### src/rtl/lane_event_sink.sv
// lane_event_sink: synchronises N async lanes and detects rising edges, then queues the
// round-robin-granted lane indices in a FIFO drained over valid/ready. Rev 1.0
`default_nettype none

module lane_event_sink #(
    parameter int N           = 4,
    parameter int DEPTH       = 4,
    parameter int SYNC_STAGES = 2,
    localparam int LW         = (N > 1) ? $clog2(N) : 1,
    localparam int CW         = $clog2(DEPTH + 1)
) (
    input  logic          clk_i,
    input  logic          rst_ni,
    input  logic [N-1:0]  lanes_i,
    output logic          evt_valid_o,
    input  logic          evt_ready_i,
    output logic [LW-1:0] evt_lane_o,
    output logic [CW-1:0] evt_count_o,
    output logic          ovf_o,
    input  logic          ovf_clr_i
);

    localparam int AW = $clog2(DEPTH);

    logic [N-1:0]  sync_q [SYNC_STAGES];
    logic [N-1:0]  prev_q;
    logic [N-1:0]  pending_q, pending_d;
    logic [LW-1:0] rr_ptr_q, rr_ptr_d;
    logic          ovf_q, ovf_d;
    logic [LW-1:0] mem_q [DEPTH];
    logic [AW-1:0] wr_ptr_q, rd_ptr_q;
    logic [CW-1:0] count_q;

    logic [N-1:0]  sy;
    logic [N-1:0]  rise;
    logic [N-1:0]  grant_vec;
    logic [LW-1:0] grant_idx;
    logic [LW-1:0] scan_idx;
    logic          found;
    logic          push_ok;
    logic          push;
    logic          pop;
    int            idx;

    assign sy   = sync_q[SYNC_STAGES-1];
    assign rise = sy & ~prev_q;
    assign pop  = (count_q != '0) & evt_ready_i;

    // A full FIFO still accepts a write when the head leaves in the same cycle.
    assign push_ok = (count_q < CW'(DEPTH)) | pop;

    always_comb begin
        grant_vec = '0;
        grant_idx = '0;
        scan_idx  = '0;
        found     = 1'b0;
        idx       = 0;
        for (int off = 0; off < N; off++) begin
            idx = int'(rr_ptr_q) + off;
            if (idx >= N) begin
                idx = idx - N;
            end
            scan_idx = LW'(idx);
            if (!found && push_ok && pending_q[scan_idx]) begin
                found               = 1'b1;
                grant_idx           = scan_idx;
                grant_vec[scan_idx] = 1'b1;
            end
        end
    end

    assign push      = found;
    assign pending_d = (pending_q & ~grant_vec) | rise;
    assign rr_ptr_d  = !found ? rr_ptr_q :
                       (grant_idx == LW'(N - 1)) ? '0 : grant_idx + 1'b1;
    // Set has priority over a clear arriving in the same cycle.
    assign ovf_d     = (|(rise & pending_q & ~grant_vec)) | (ovf_q & ~ovf_clr_i);

    always_ff @(posedge clk_i or negedge rst_ni) begin
        if (!rst_ni) begin
            for (int s = 0; s < SYNC_STAGES; s++) begin
                sync_q[s] <= '0;
            end
            prev_q    <= '0;
            pending_q <= '0;
            rr_ptr_q  <= '0;
            ovf_q     <= 1'b0;
        end else begin
            sync_q[0] <= lanes_i;
            for (int s = 1; s < SYNC_STAGES; s++) begin
                sync_q[s] <= sync_q[s-1];
            end
            prev_q    <= sy;
            pending_q <= pending_d;
            rr_ptr_q  <= rr_ptr_d;
            ovf_q     <= ovf_d;
        end
    end

    always_ff @(posedge clk_i or negedge rst_ni) begin
        if (!rst_ni) begin
            for (int d = 0; d < DEPTH; d++) begin
                mem_q[d] <= '0;
            end
            wr_ptr_q <= '0;
            rd_ptr_q <= '0;
            count_q  <= '0;
        end else begin
            if (push) begin
                mem_q[wr_ptr_q] <= grant_idx;
                wr_ptr_q        <= wr_ptr_q + 1'b1;
            end
            if (pop) begin
                rd_ptr_q <= rd_ptr_q + 1'b1;
            end
            if (push && !pop) begin
                count_q <= count_q + 1'b1;
            end else if (pop && !push) begin
                count_q <= count_q - 1'b1;
            end
        end
    end

    assign evt_valid_o = (count_q != '0);
    assign evt_lane_o  = mem_q[rd_ptr_q];
    assign evt_count_o = count_q;
    assign ovf_o       = ovf_q;

endmodule

`default_nettype wire

### config.mk
export PLATFORM = asap7
export DESIGN_NAME = lane_event_sink
export DESIGN_NICKNAME = d
export VERILOG_FILES = /design/src/rtl/lane_event_sink.sv
export SDC_FILE = /design/constraint.sdc
export NUM_CORES = 1
export LEC_CHECK = 0
export BUFFER_PORTS_ARGS = -buffer_cell BUFx4_ASAP7_75t_R
export CORE_MARGIN = 1.5
export CORE_UTILIZATION = 40
export CORNER = BC
export CTS_CLUSTER_DIAMETER = 25
export CTS_CLUSTER_SIZE = 14
export DETAILED_ROUTE_END_ITERATION = 16
export HOLD_SLACK_MARGIN = 8.0
export SETUP_SLACK_MARGIN = 30.0
export SLEW_MARGIN = 20
export SYNTH_ARGS = -nofsm -noshare
export SYNTH_HDL_FRONTEND = slang
export SYNTH_SLANG_ARGS = --single-unit
### constraint.sdc
# times in ps, capacitances in fF
create_clock -name clk_i -period 295 [get_ports clk_i]
set_input_delay 14.75 -clock clk_i [delete_from_list [all_inputs] [get_ports clk_i]]
set_output_delay 14.75 -clock clk_i [all_outputs]
set_load 10 [all_outputs]
==> Word level (Yosys, flattened, before mapping) <==
Index checks and enable logic that the tools add are counted.
{ "word_totals": {"ff_bits": 34, "latchBits": 0, "ram_bits": 0, "mem_bits_ro": 0, "in_bits": 8, "elab_cells": 122, "memories": 0} }
{ "op_classes": {"add_sub_neg": 12, "n_mul": 0, "div_mod_pow": 0, "magnitude_cmp": 16, "eq_ne": 1, "shift": 0, "mux": 41, "n_bitwise": 17, "reduce_logical": 22} }
{ "ops": {"columns": ["operator", "n"], "rows": [
  ["2-bit two-way mux", 12],
  ["4-bit AND", 4],
  ["4-bit two-way mux", 4],
  ["4-bit OR", 4],
  ["3-bit >= comparator (second input constant)", 5],
  ["1-bit logical AND", 14],
  ["2-bit by 3-bit < comparator with 1-bit output (second input constant)", 4],
  ["1-bit two-way mux", 12],
  ["1-bit binary-select mux with 2-bit select", 4],
  ["8-bit bitwise mux", 1],
  ["1-bit demux with 2-bit select", 4],
  ["2-bit by 1-bit >= comparator with 1-bit output (second input constant)", 4],
  ["4-bit inverter", 2],
  ["2-bit by 1-bit subtractor with 2-bit output (second input constant)", 4],
  ["2-bit by 1-bit adder with 2-bit output (second input constant)", 3],
  ["2-bit by 2-bit adder with 3-bit output (second input constant)", 2],
  ["3-bit two-way mux", 2],
  ["2-bit inverter with 3-bit output", 2],
  ["1-bit logical NOT", 5],
  ["2-bit binary-select mux with 2-bit select", 1],
  ["2-bit demux with 2-bit select", 1],
  ["4-bit OR reduction", 1],
  ["2-bit by 1-bit adder with 3-bit output (second input constant)", 1],
  ["3-bit by 1-bit adder with 3-bit output (second input constant)", 1],
  ["10 further kinds", 12]
]} }

==> Logic depth before layout (Yosys ltp) <==
Gate-level depths: netlist of the first run.
{ "logic_depth": {"depth_word": 22, "ltp_mapped": 9, "ltp_nobuf": 8} }

==> Worst setup path before layout of the first run <==
OpenSTA, ideal clock, no wires.
{ "synth_path": {"kind": "flip-flop to flip-flop", "startpoint": "register count_q[2] (netlist: evt_count_o[2])", "endpoint": "register count_q[1] (netlist: evt_count_o[1])", "setup_ps": 14.8, "t_arrival_ps": 242.8, "t_required_ps": 280.2, "slack_ps": 37.4, "path_stages_with_launch": 9, "synth_period_minus_slack_ps": 257.6, "path_cell_list": "DFFASRHQNx1 INVx2 AO32x1 AOI211x1 OR3x1 NAND2x2 FAx1 NAND2x1 OA21x2"} }
{ "synth_via": {"elab_chain_len": 20, "elab_cells_between_ends": 24, "classes_between": "1 x order compare; 5 x mux; 2 x bitwise; 16 x reduce/logical"} }
{ "synth_lines": {"columns": ["element", "line_no", "rtl"], "rows": [
  ["start: declaration", "32", "logic [CW-1:0] count_q;"],
  ["start signal: assignment", "117", "count_q <= count_q + 1'b1;"],
  ["start signal: assignment", "119", "count_q <= count_q - 1'b1;"],
  ["branches (longest 20 deep; another with 3-bit < comparator)", null, null]
]} }
Several ways; the timed one is not identified.
A chain may end at the register's enable or synchronous reset.

==> Worst setup path in the final report of the first run <==
{ "layout_path": {"startpoint": "register rr_ptr_q[0]", "endpoint": "register count_q[1] (netlist: evt_count_o[1])"} }
{ "layout_via": {"elab_chain_len": 21, "elab_cells_between_ends": 42, "classes_between": "7 x add/sub; 4 x order compare; 17 x mux; 14 x reduce/logical"} }
{ "layout_lines": {"columns": ["element", "line_no", "rtl"], "rows": [
  ["start: declaration", "28", "logic [LW-1:0] rr_ptr_q, rr_ptr_d;"],
  ["start signal: assignment", "95", "rr_ptr_q <= rr_ptr_d;"],
  ["2-bit by 3-bit >= comparator with 1-bit output / 2-bit by 1-bit subtractor with 2-bit output (equally long branches)", "60, 61", null],
  ["2-bit two-way mux", "60", "if (idx >= N) begin"],
  ["1-bit binary-select mux with 2-bit select", "64", "if (!found && push_ok && pending_q[scan_idx]) begin"],
  ["1-bit two-way mux (implied by the code)", "64", null],
  ["1-bit logical AND", "64", null],
  ["1-bit two-way mux", "64", null],
  ["1-bit logical NOT", "64", null],
  ["1-bit logical AND (2 in series)", "64", null],
  ["[2 not listed]", null, null],
  ["1-bit logical AND (2 in series)", "64", null],
  ["1-bit two-way mux", "64", null],
  ["1-bit logical NOT", "64", null],
  ["1-bit logical AND (2 in series)", "64", null],
  ["1-bit two-way mux (*)", "64", null],
  ["1-bit logical NOT", "118", "end else if (pop && !push) begin"],
  ["1-bit logical AND", "118", null],
  ["2-bit nonzero test (no source line)", null, null]
]} }
Mark *: on every way between the ends. The rest lies on a longest branch, timed or not. The select of a mux whose other input is x is not followed.

==> flow_summary.ini, run 1 <==
[critical_path]
worstPathMaxFanout = 13
crit_arrival_ps = 282
worstSetupPathType = reg -> reg
required_ps = 321
worstPathCellList = BUFx3, INVx4, AOI211x1, OA21x2, OR3x1, NAND2x2, FAx1, NAND2x1, OA21x2
endpoint_kind = register
cp-start-kind = register
cp_slowest_cell = DFFASRHQNx1
max_stage_delay_ps = 52
path_common_cell = OA21x2

[clock_tree]
cts-root-buf = BUFx2
cts_buffers = 5
clk_path_buf_depth = 2
clock_sinks = 34
cts_tree = built
clk_pin_slew_worst_paths_ps = 25
clk_latency_ps = 39
cts-htree-levels = 2

[global_routing]
grt_pass1_vias = 1739
grt_pass1_wl_um = 786
grt_usage = 0.0472
overflow = 0
grt_max_degree = 35

[sta]
skew_ps = 3.67
relSlewSlack = 0.655
rsz0062_at_grt = false
whs_ps = 12.7
finalCriticalPeriod_ps = 256
max_freq_mhz = 3910
fin_crit_sh = 0.868
setup_slack_ps = 38.9
final.setup.tns_ps = 0
drv_slew = 0
setup_viol = 0
tightestPinTransition_ps = 110
hold_viol = 0

[floorplanning]
rows = 30
die_h_um = 11.3
fp.dieArea_um2 = 129
ios = 15
die_w_um = 11.3
initial_utilization = 0.413
coreArea_um2 = 67.4

[layout]
fin_nets = 268
fin_cells = 320
n_antenna_cell = 0
mostFrequentLayoutCells = DFFASRHQNx1 (34), TIEHIx1 (34), INVx1 (27)
syn_to_final_growth_pct = 21.7
final_layout_size_suffix_gt1_frac = 0.331

[placement]
place_inst = 296
io_buffers = 14
place.gp.congestion = 0.506
pre_cts_ws_ps = 34.2
place_hpwl_um = 346

[logic_synthesis]
synthCells = 191
syn_area_per_cell_um2 = 0.146
synth_seq_area_share = 0.463
synth_area_um2 = 27.8
synthDistinctLibCells = 38
yosys_warnings = 1
ys_seq_elements = 34

[drt]
routed_wl_um = 466
ant_nets = 0
via_per_inst = 5.91
firstDrtPassIters = 4
drtIter0Drc = 86
drc_errors = 0
dr_total_vias = 1890
wl_per_cell_um = 1.46

[flow_run]
cap_violations = 0

[pwr]
powerDensity_nw_per_um2 = 36600
ir_worst_vdd_mv = 6.13
finalPower_mw = 1.24
leakage_nw = 16.3

[status]
status = completed

[worst_hold_path]
hp-class = in -> reg
repair_timing:
action	in CTS	in global routing
resized for setup	0	1
setup endpoints to repair	0	1
setup buffers	0	1
hold endpoints to repair	38	1
hold buffers	14	1
cells in the mapped netlist (all sizes together):
| cell | count | area share |
|---|---|---|
| INV | 30 | 0.049 |
| AND3 | 5 | 0.016 |
| BUF | 5 | 0.023 |
| NOR3 | 1 | 0.010 |
| NOR2 | 5 | 0.016 |
| DFFASRHQN | 34 | 0.46 |
| AOI21 | 4 | 0.017 |
| AO221 | 1 | 0.0052 |
| AOI211 | 2 | 0.013 |
| OR2 | 3 | 0.0094 |
| AND4 | 5 | 0.019 |
| XNOR2 | 5 | 0.029 |
| OAI22 | 3 | 0.016 |
| OAI21 | 3 | 0.013 |
| AO22 | 1 | 0.0047 |
| OR3 | 17 | 0.056 |
| AO21 | 15 | 0.047 |
| OR4 | 2 | 0.0073 |
| AO32 | 1 | 0.0042 |
| OA21 | 13 | 0.048 |
| OA211 | 6 | 0.025 |
| NAND2 | 18 | 0.059 |
| AO211 | 1 | 0.0084 |
| TIEHI | 1 | 0.0016 |
| FA | 1 | 0.0073 |
| AOI22 | 1 | 0.0052 |
| AND2 | 7 | 0.024 |
| AND5 | 1 | 0.0042 |
metal layers:
metal,GRT usage,vias up,wire length [um]
M1,-,743,-
M2,0.104,1053,180
M3,0.0946,83,238
M4,0.0182,11,37
M5,0.0132,0,10
M6,0,0,0
M7,0,-,0
worst max-delay path: cells and delay by family (launching register included):
family                   cells  cell delay, ps
flip-flops                   1              52
AND/OR/NAND/NOR              3              56
buffers and inverters        2              41
adder cells (fa/ha/maj)      1              35
AO/OA/AOI/OAI                3              57
kinds of logic after synthesis:
group           synth area share
compound gates             0.205
xor+xnor                  0.0294
fa+ha+maj                0.00734
buf+inv                   0.0723
flops                      0.463
other cells              0.00157
simple gates               0.221
flip-flops by register name, indices dropped and copies added (netlist names):
signal       flops
mem_q            8
pending_q        4
ovf_o            1
evt_count_o      3
sy               4
rr_ptr_q         2
wr_ptr_q         2
sync_q           4
rd_ptr_q         2
prev_q           4
metrics by stage:
stage	utilization	cell area [um2]
finish	0.503	33.9
global route	0.503	33.9
CTS	0.500	33.7
detailed placement	0.476	32.1
global placement	0.476	32.1
floorplan	-	29.3
path summary, 6_finish.rpt:
check                                             start                          to  slack (ps)  cells after the start
worst min-delay path                         lanes_i[0]         sync_q[4]$_DFF_PN0_          13                      4
min in group asynchronous                        rst_ni        mem_q[4]$_DFFE_PN0P_          18                      3
max in group asynchronous                        rst_ni      pending_q[3]$_DFF_PN0_         251                      3
worst max-delay path            rr_ptr_q[0]$_DFFE_PN0P_  evt_count_o[1]$_DFFE_PN0P_          39                      9
worst max register to register  rr_ptr_q[0]$_DFFE_PN0P_  evt_count_o[1]$_DFFE_PN0P_          39                      9
worst min register to register      sync_q[5]$_DFF_PN0_             sy[1]$_DFF_PN0_          32                      1
layout make-up:
type / instances / area [um2]
Tap cell: 60 / 1.75
Clock inverter: 2 / 0.160
Fill cell: 381 / 33.5
Sequential cell: 34 / 12.9
Tie cell: 34 / 1.49
Clock buffer: 6 / 0.437
Timing Repair Buffer: 33 / 2.87
Inverter: 30 / 1.39
Multi-Input combinational cell: 121 / 12.9
where the power goes:
group | leakage [nW] | switching [mW] | internal (mW)
sequential | 4.09 | 0.0745 | 0.263
clock | 0.375 | 0.0624 | 0.0312
combinational | 11.8 | 0.431 | 0.378
Power figures use the tool's default switching activity.
==> run 2: changes to the inputs <==
- clock period: 295 -> 219 ps (I/O delays scaled with it)
==> run 2 against run 1 <==
Net effect: the flow now finishes with violations (setup timing); wire length up 8.8%; critical path type unchanged; setup slack worse by 60 ps; first-iteration DRC count down 38%; combinational power up 72%; non-clock buffer count up 36; largest power group unchanged; hold slack worse by 2.6 ps; register-to-register slack worse by 60 ps.
==> flow_summary.ini, run 2 (synthesized netlist as in run 1, its figures left out) <==
[worst_hold_path]
worstHoldPathCells = 4
min_from = lanes_i[0]
hp-class = in -> reg
hold_end = sync_q[4]$_DFF_PN0_

[critical_path]
reg2reg_slack_ps = -21
worstSetupPathType = reg -> reg
cp-startpoint = rr_ptr_q[0]$_DFFE_PN0P_
ff2ff_path_depth = 8
r2r_start = rr_ptr_q[0]$_DFFE_PN0P_
reg2reg_to = evt_count_o[1]$_DFFE_PN0P_
crit_arrival_ps = 266
worstPathMaxFanout = 5
endpoint_kind = register
required_ps = 245
cp-start-kind = register

[floorplanning]
initial_utilization = 0.413
fp.dieArea_um2 = 129
coreArea_um2 = 67.4
ios = 15
rows = 30
die_w_um = 11.3
die_h_um = 11.3

[sta]
finalCriticalPeriod_ps = 240
relSlewSlack = 0.661
drv_slew = 0
hold_viol = 0
tightestPinTransition_ps = 109
setup_slack_ps = -20.6
skew_ps = 3.27
max_freq_mhz = 4170
rsz0062_at_grt = true
fin_crit_sh = 1.09
setup_viol = 18

[pwr]
combinationalPowerShare = 0.713
ir_worst_vdd_mv = 9.69
finalPower_mw = 1.95
leakage_nw = 19.5
seqPwrFrac = 0.222
p_sw_mw = 0.828
p_sw_frac = 0.426
p_clk_frac = 0.065
internal_power_mw = 1.12
powerDensity_nw_per_um2 = 51900

[drt]
wl_per_cell_um = 1.42
firstDrtPassIters = 2
drc_errors = 0
ant_nets = 0
via_per_inst = 5.69
routed_wl_um = 507
drtIter0Drc = 53
dr_total_vias = 2024

[placement]
place_hpwl_um = 370
io_buffers = 14
placed_area_um2 = 34.3
place.gp.congestion = 0.505

[flow_run]
cap_violations = 0

[global_routing]
grt_pass1_vias = 1932
grt_max_degree = 35
overflow = 0
grt_usage = 0.0522
grt_pass1_wl_um = 859

[layout]
top_register = mem_q
final_cell_area_um2 = 37.5
syn_to_final_growth_pct = 34.8
n_antenna_cell = 0
fin_nets = 304
largest_reg_flops = 8
final_layout_size_suffix_gt1_frac = 0.439
mostFrequentLayoutCells = DFFASRHQNx1 (34), TIEHIx1 (34), BUFx3 (32)

[clock_tree]
clock_sinks = 34
clk_pin_slew_worst_paths_ps = 24
cts_buffers = 5
cts-root-buf = BUFx2
clk_latency_ps = 38
cts_tree = built
clk_path_buf_depth = 2
cts-htree-levels = 2

[status]
status = complete, but fails checks
violations = setup timing
==> run 2: cell count changes in the layout (fill, tap and decap cells not counted), sizes merged <==
cell | before | now
BUF | 39 | 75
==> run 2: critical path: stages (launching register included) <==
cell         delay (ps)
DFFASRHQNx1          58
BUFx6f               22
OA211x2              22
OA21x2               20
OR3x1                27
NAND2x2              15
FAx1                 34
NAND2x1              13
OA21x2               16
==> run 2: cell type report <==
| class | instances | area [um2] |
|---|---|---|
| Clock buffer | 6 | 0.437 |
| Fill cell | 379 | 29.9 |
| Tie cell | 34 | 1.49 |
| Timing Repair Buffer | 69 | 6.28 |
| Clock inverter | 2 | 0.160 |
| Multi-Input combinational cell | 121 | 13.1 |
| Sequential cell | 34 | 12.9 |
| Inverter | 30 | 1.41 |
| Tap cell | 60 | 1.75 |
==> run 2: how the worst max path moves through the flow <==
stage / cells past startpoint / end / slack (ps)
after floorplan: 8 / evt_count_o[1]$_DFFE_PN0P_ / -31
after global placement: 9 / evt_count_o[1]$_DFFE_PN0P_ / -14
after detailed placement: 9 / evt_count_o[1]$_DFFE_PN0P_ / -16
after CTS: 8 / evt_count_o[1]$_DFFE_PN0P_ / -19
after global routing: 9 / evt_count_o[1]$_DFFE_PN0P_ / -28
final: 8 / evt_count_o[1]$_DFFE_PN0P_ / -21
==> run 2: metal layers <==
| metal | GRT usage | routed length (um) | up-vias |
|---|---|---|---|
| M7 | 0 | 0 | - |
| M4 | 0.0169 | 36 | 12 |
| M3 | 0.109 | 260 | 92 |
| M2 | 0.110 | 197 | 1106 |
| M1 | - | - | 814 |
| M6 | 0 | 0 | 0 |
| M5 | 0.0182 | 13 | 0 |
==> run 2: power by group through the flow <==
stage | Sequential (mW) | Combinational (mW) | Clock [mW]
2_1_floorplan | 0.439 | 0.986 | 0
3_3_place_gp | 0.450 | 1.26 | 0
3_5_place_dp | 0.451 | 1.26 | 0
4_1_cts | 0.433 | 1.35 | 0.129
5_1_grt | 0.440 | 1.44 | 0.137
6_report | 0.433 | 1.39 | 0.126
==> run 2: what timing repair did <==
| item | in CTS | in global routing |
|---|---|---|
| gates resized for setup | 8 | 3 |
| setup endpoints to repair | 22 | 22 |
| hold buffers | 17 | 2 |
| setup buffers | 7 | 3 |
| pin swaps | 13 | 27 |
| hold endpoints to repair | 39 | 3 |
==> run 2: stage by stage <==
stage          setup slack (ps)  hold WS (ps)  utilization  setup TNS [ps]  std cells
6_report                  -20.6          10.2        0.557            -214        356
5_1_grt                   -27.5          8.34        0.557            -320        356
4_1_cts                   -18.6          8.03        0.549            -113        351
3_5_place_dp              -15.9          17.2        0.509            -163        319
3_3_place_gp              -13.6          17.2        0.509            -137        319
2_1_floorplan             -31.3         -5.95            -            -163        224
==> run 3: changes to the inputs <==
- CORE_ASPECT_RATIO: default -> 1.5
==> run 3 against run 2 <==
Net effect: the run still ends with setup timing unresolved; power increased by 2.8%; critical path depth increased by 1; sequential share of layout area decreased by 0.81 points; final area increased by 2.4%; combinational power about the same; global-route usage decreased by 0.11 points; utilization increased by 1.3 points; die area increased by 0.81%; non-clock buffer count decreased by 1; maximum frequency increased by 2.2%; critical path type unchanged.
==> flow_summary.ini, run 3 (synthesized netlist as in run 1, its figures left out) <==
[status]
status = complete, but fails checks
violations = setup timing

[pwr]
leakage_nw = 20.1
powerDensity_nw_per_um2 = 52100
ir_worst_vdd_mv = 8.61

[placement]
place_inst = 336
pre_cts_ws_ps = -12.0
place_hpwl_um = 401
placed_area_um2 = 35.0
io_buffers = 14
place.gp.congestion = 0.523

[clock_tree]
clk_path_buf_depth = 2
clock_sinks = 34
clk_pin_slew_worst_paths_ps = 24
cts-htree-levels = 2
cts_buffers = 5
cts-root-buf = BUFx2
clk_latency_ps = 39
cts_tree = built

[layout]
syn_to_final_growth_pct = 38.0
fin_cells = 369
top_register = mem_q
mostFrequentLayoutCells = DFFASRHQNx1 (34), TIEHIx1 (34), INVx1 (26), BUFx3 (26), BUFx2 (24)
largest_reg_flops = 8
final_layout_size_suffix_gt1_frac = 0.441
final_cell_area_um2 = 38.4
fin_nets = 303
n_antenna_cell = 0
postLayoutCoreUtil = 0.570

[drt]
wl_per_cell_um = 1.44
m3_length_um = 316
firstDrtPassIters = 3
dr_total_vias = 1993
ant_nets = 0
drtIter0Drc = 37
routed_wl_um = 531
wl_m2_um = 178
drc_errors = 0
highest_layer = M5
wl_m4_um = 22
via_per_inst = 5.40

[global_routing]
grt_usage = 0.0511
grt_pass1_vias = 1943
grt_max_degree = 35
grt_pass1_wl_um = 859
overflow = 0

[floorplanning]
rows = 37
die_h_um = 13.2
ios = 15
initial_utilization = 0.413
die_w_um = 9.81
coreArea_um2 = 67.4
fp.dieArea_um2 = 130

[critical_path]
crit_arrival_ps = 260
endpoint_kind = register
worstPathMaxFanout = 8
cp-start-kind = register
required_ps = 245
worstSetupPathType = reg -> reg

[sta]
skew_ps = 3.17
fin_crit_sh = 1.07
relSlewSlack = 0.637
finalCriticalPeriod_ps = 235
rsz0062_at_grt = true
whs_ps = 9.76
drv_slew = 0
setup_viol = 14
max_freq_mhz = 4260
hold_viol = 0
setup_slack_ps = -15.5
tightestPinTransition_ps = 116

[worst_hold_path]
hp-class = in -> reg

[flow_run]
cap_violations = 0
[run 3: cell types whose count changed in the layout (fill, tap and decap cells not counted), sizes merged]
cell and delta:
INV -1
[run 3: layout make-up]
class,count,area [um2]
inverter,30,1.41
clock buffer,7,0.773
clock inverter,1,0.0875
tie,34,1.49
multi-input combinational,121,13.1
fill,359,29.0
timing repair buffer,68,6.46
tap,74,2.16
sequential,34,12.9
[run 3: report_power, final]
part	internal, mW	total, mW	leakage, nW	switching (mW)
logic	0.728	1.41	15.4	0.679
clock network	0.0848	0.167	0.663	0.0819
registers	0.355	0.428	4.09	0.0732
total	1.17	2.00	20.1	0.834
[run 3: final timing paths]
| check | from | end | slack, ps | depth (start not counted) |
|---|---|---|---|---|
| worst max-delay path | rr_ptr_q[0]$_DFFE_PN0P_ | evt_count_o[1]$_DFFE_PN0P_ | -16 | 9 |
| worst min-delay path | lanes_i[2] | sync_q[6]$_DFF_PN0_ | 10 | 4 |
| worst max register to register | rr_ptr_q[0]$_DFFE_PN0P_ | evt_count_o[1]$_DFFE_PN0P_ | -16 | 9 |
| worst min register to register | sync_q[5]$_DFF_PN0_ | sy[1]$_DFF_PN0_ | 31 | 1 |
| max in group asynchronous | rst_ni | pending_q[0]$_DFF_PN0_ | 178 | 3 |
| min in group asynchronous | rst_ni | mem_q[7]$_DFFE_PN0P_ | 11 | 3 |
[run 3: per-layer routing]
metal / global-route usage / vias to the layer above
M7: 0 / -
M6: 0 / 0
M2: 0.0905 / 1112
M5: 0.0195 / 0
M3: 0.120 / 57
M1: - / 812
M4: 0.0158 / 12
[run 3: worst max-delay path, stage by stage (launching register included)]
cell and delay (ps):
DFFASRHQNx1 45, BUFx6f 20, BUFx4f 15, OA211x2 21
OA21x2 19, OR3x1 26, NAND2x2 12, FAx1 34
NAND2x1 11, OA21x2 16
[run 3: repair_timing]
item / 4_1_cts / 5_1_grt
pin swaps: 9 / 6
cloned: 0 / 1
hold endpoints to repair: 39 / 0
gates resized for setup: 9 / 7
endpoints found under the setup margin: 22 / 22
setup buffers: 4 / 2
hold buffers: 18 / 0
[run 3: per-stage QoR]
step / TNS, ps / power, mW
finish: -103 / 2.00
global route: -198 / 2.07
CTS: -102 / 1.97
detailed placement: -76.5 / 1.73
global placement: -57.1 / 1.73
floorplan: -163 / 1.42
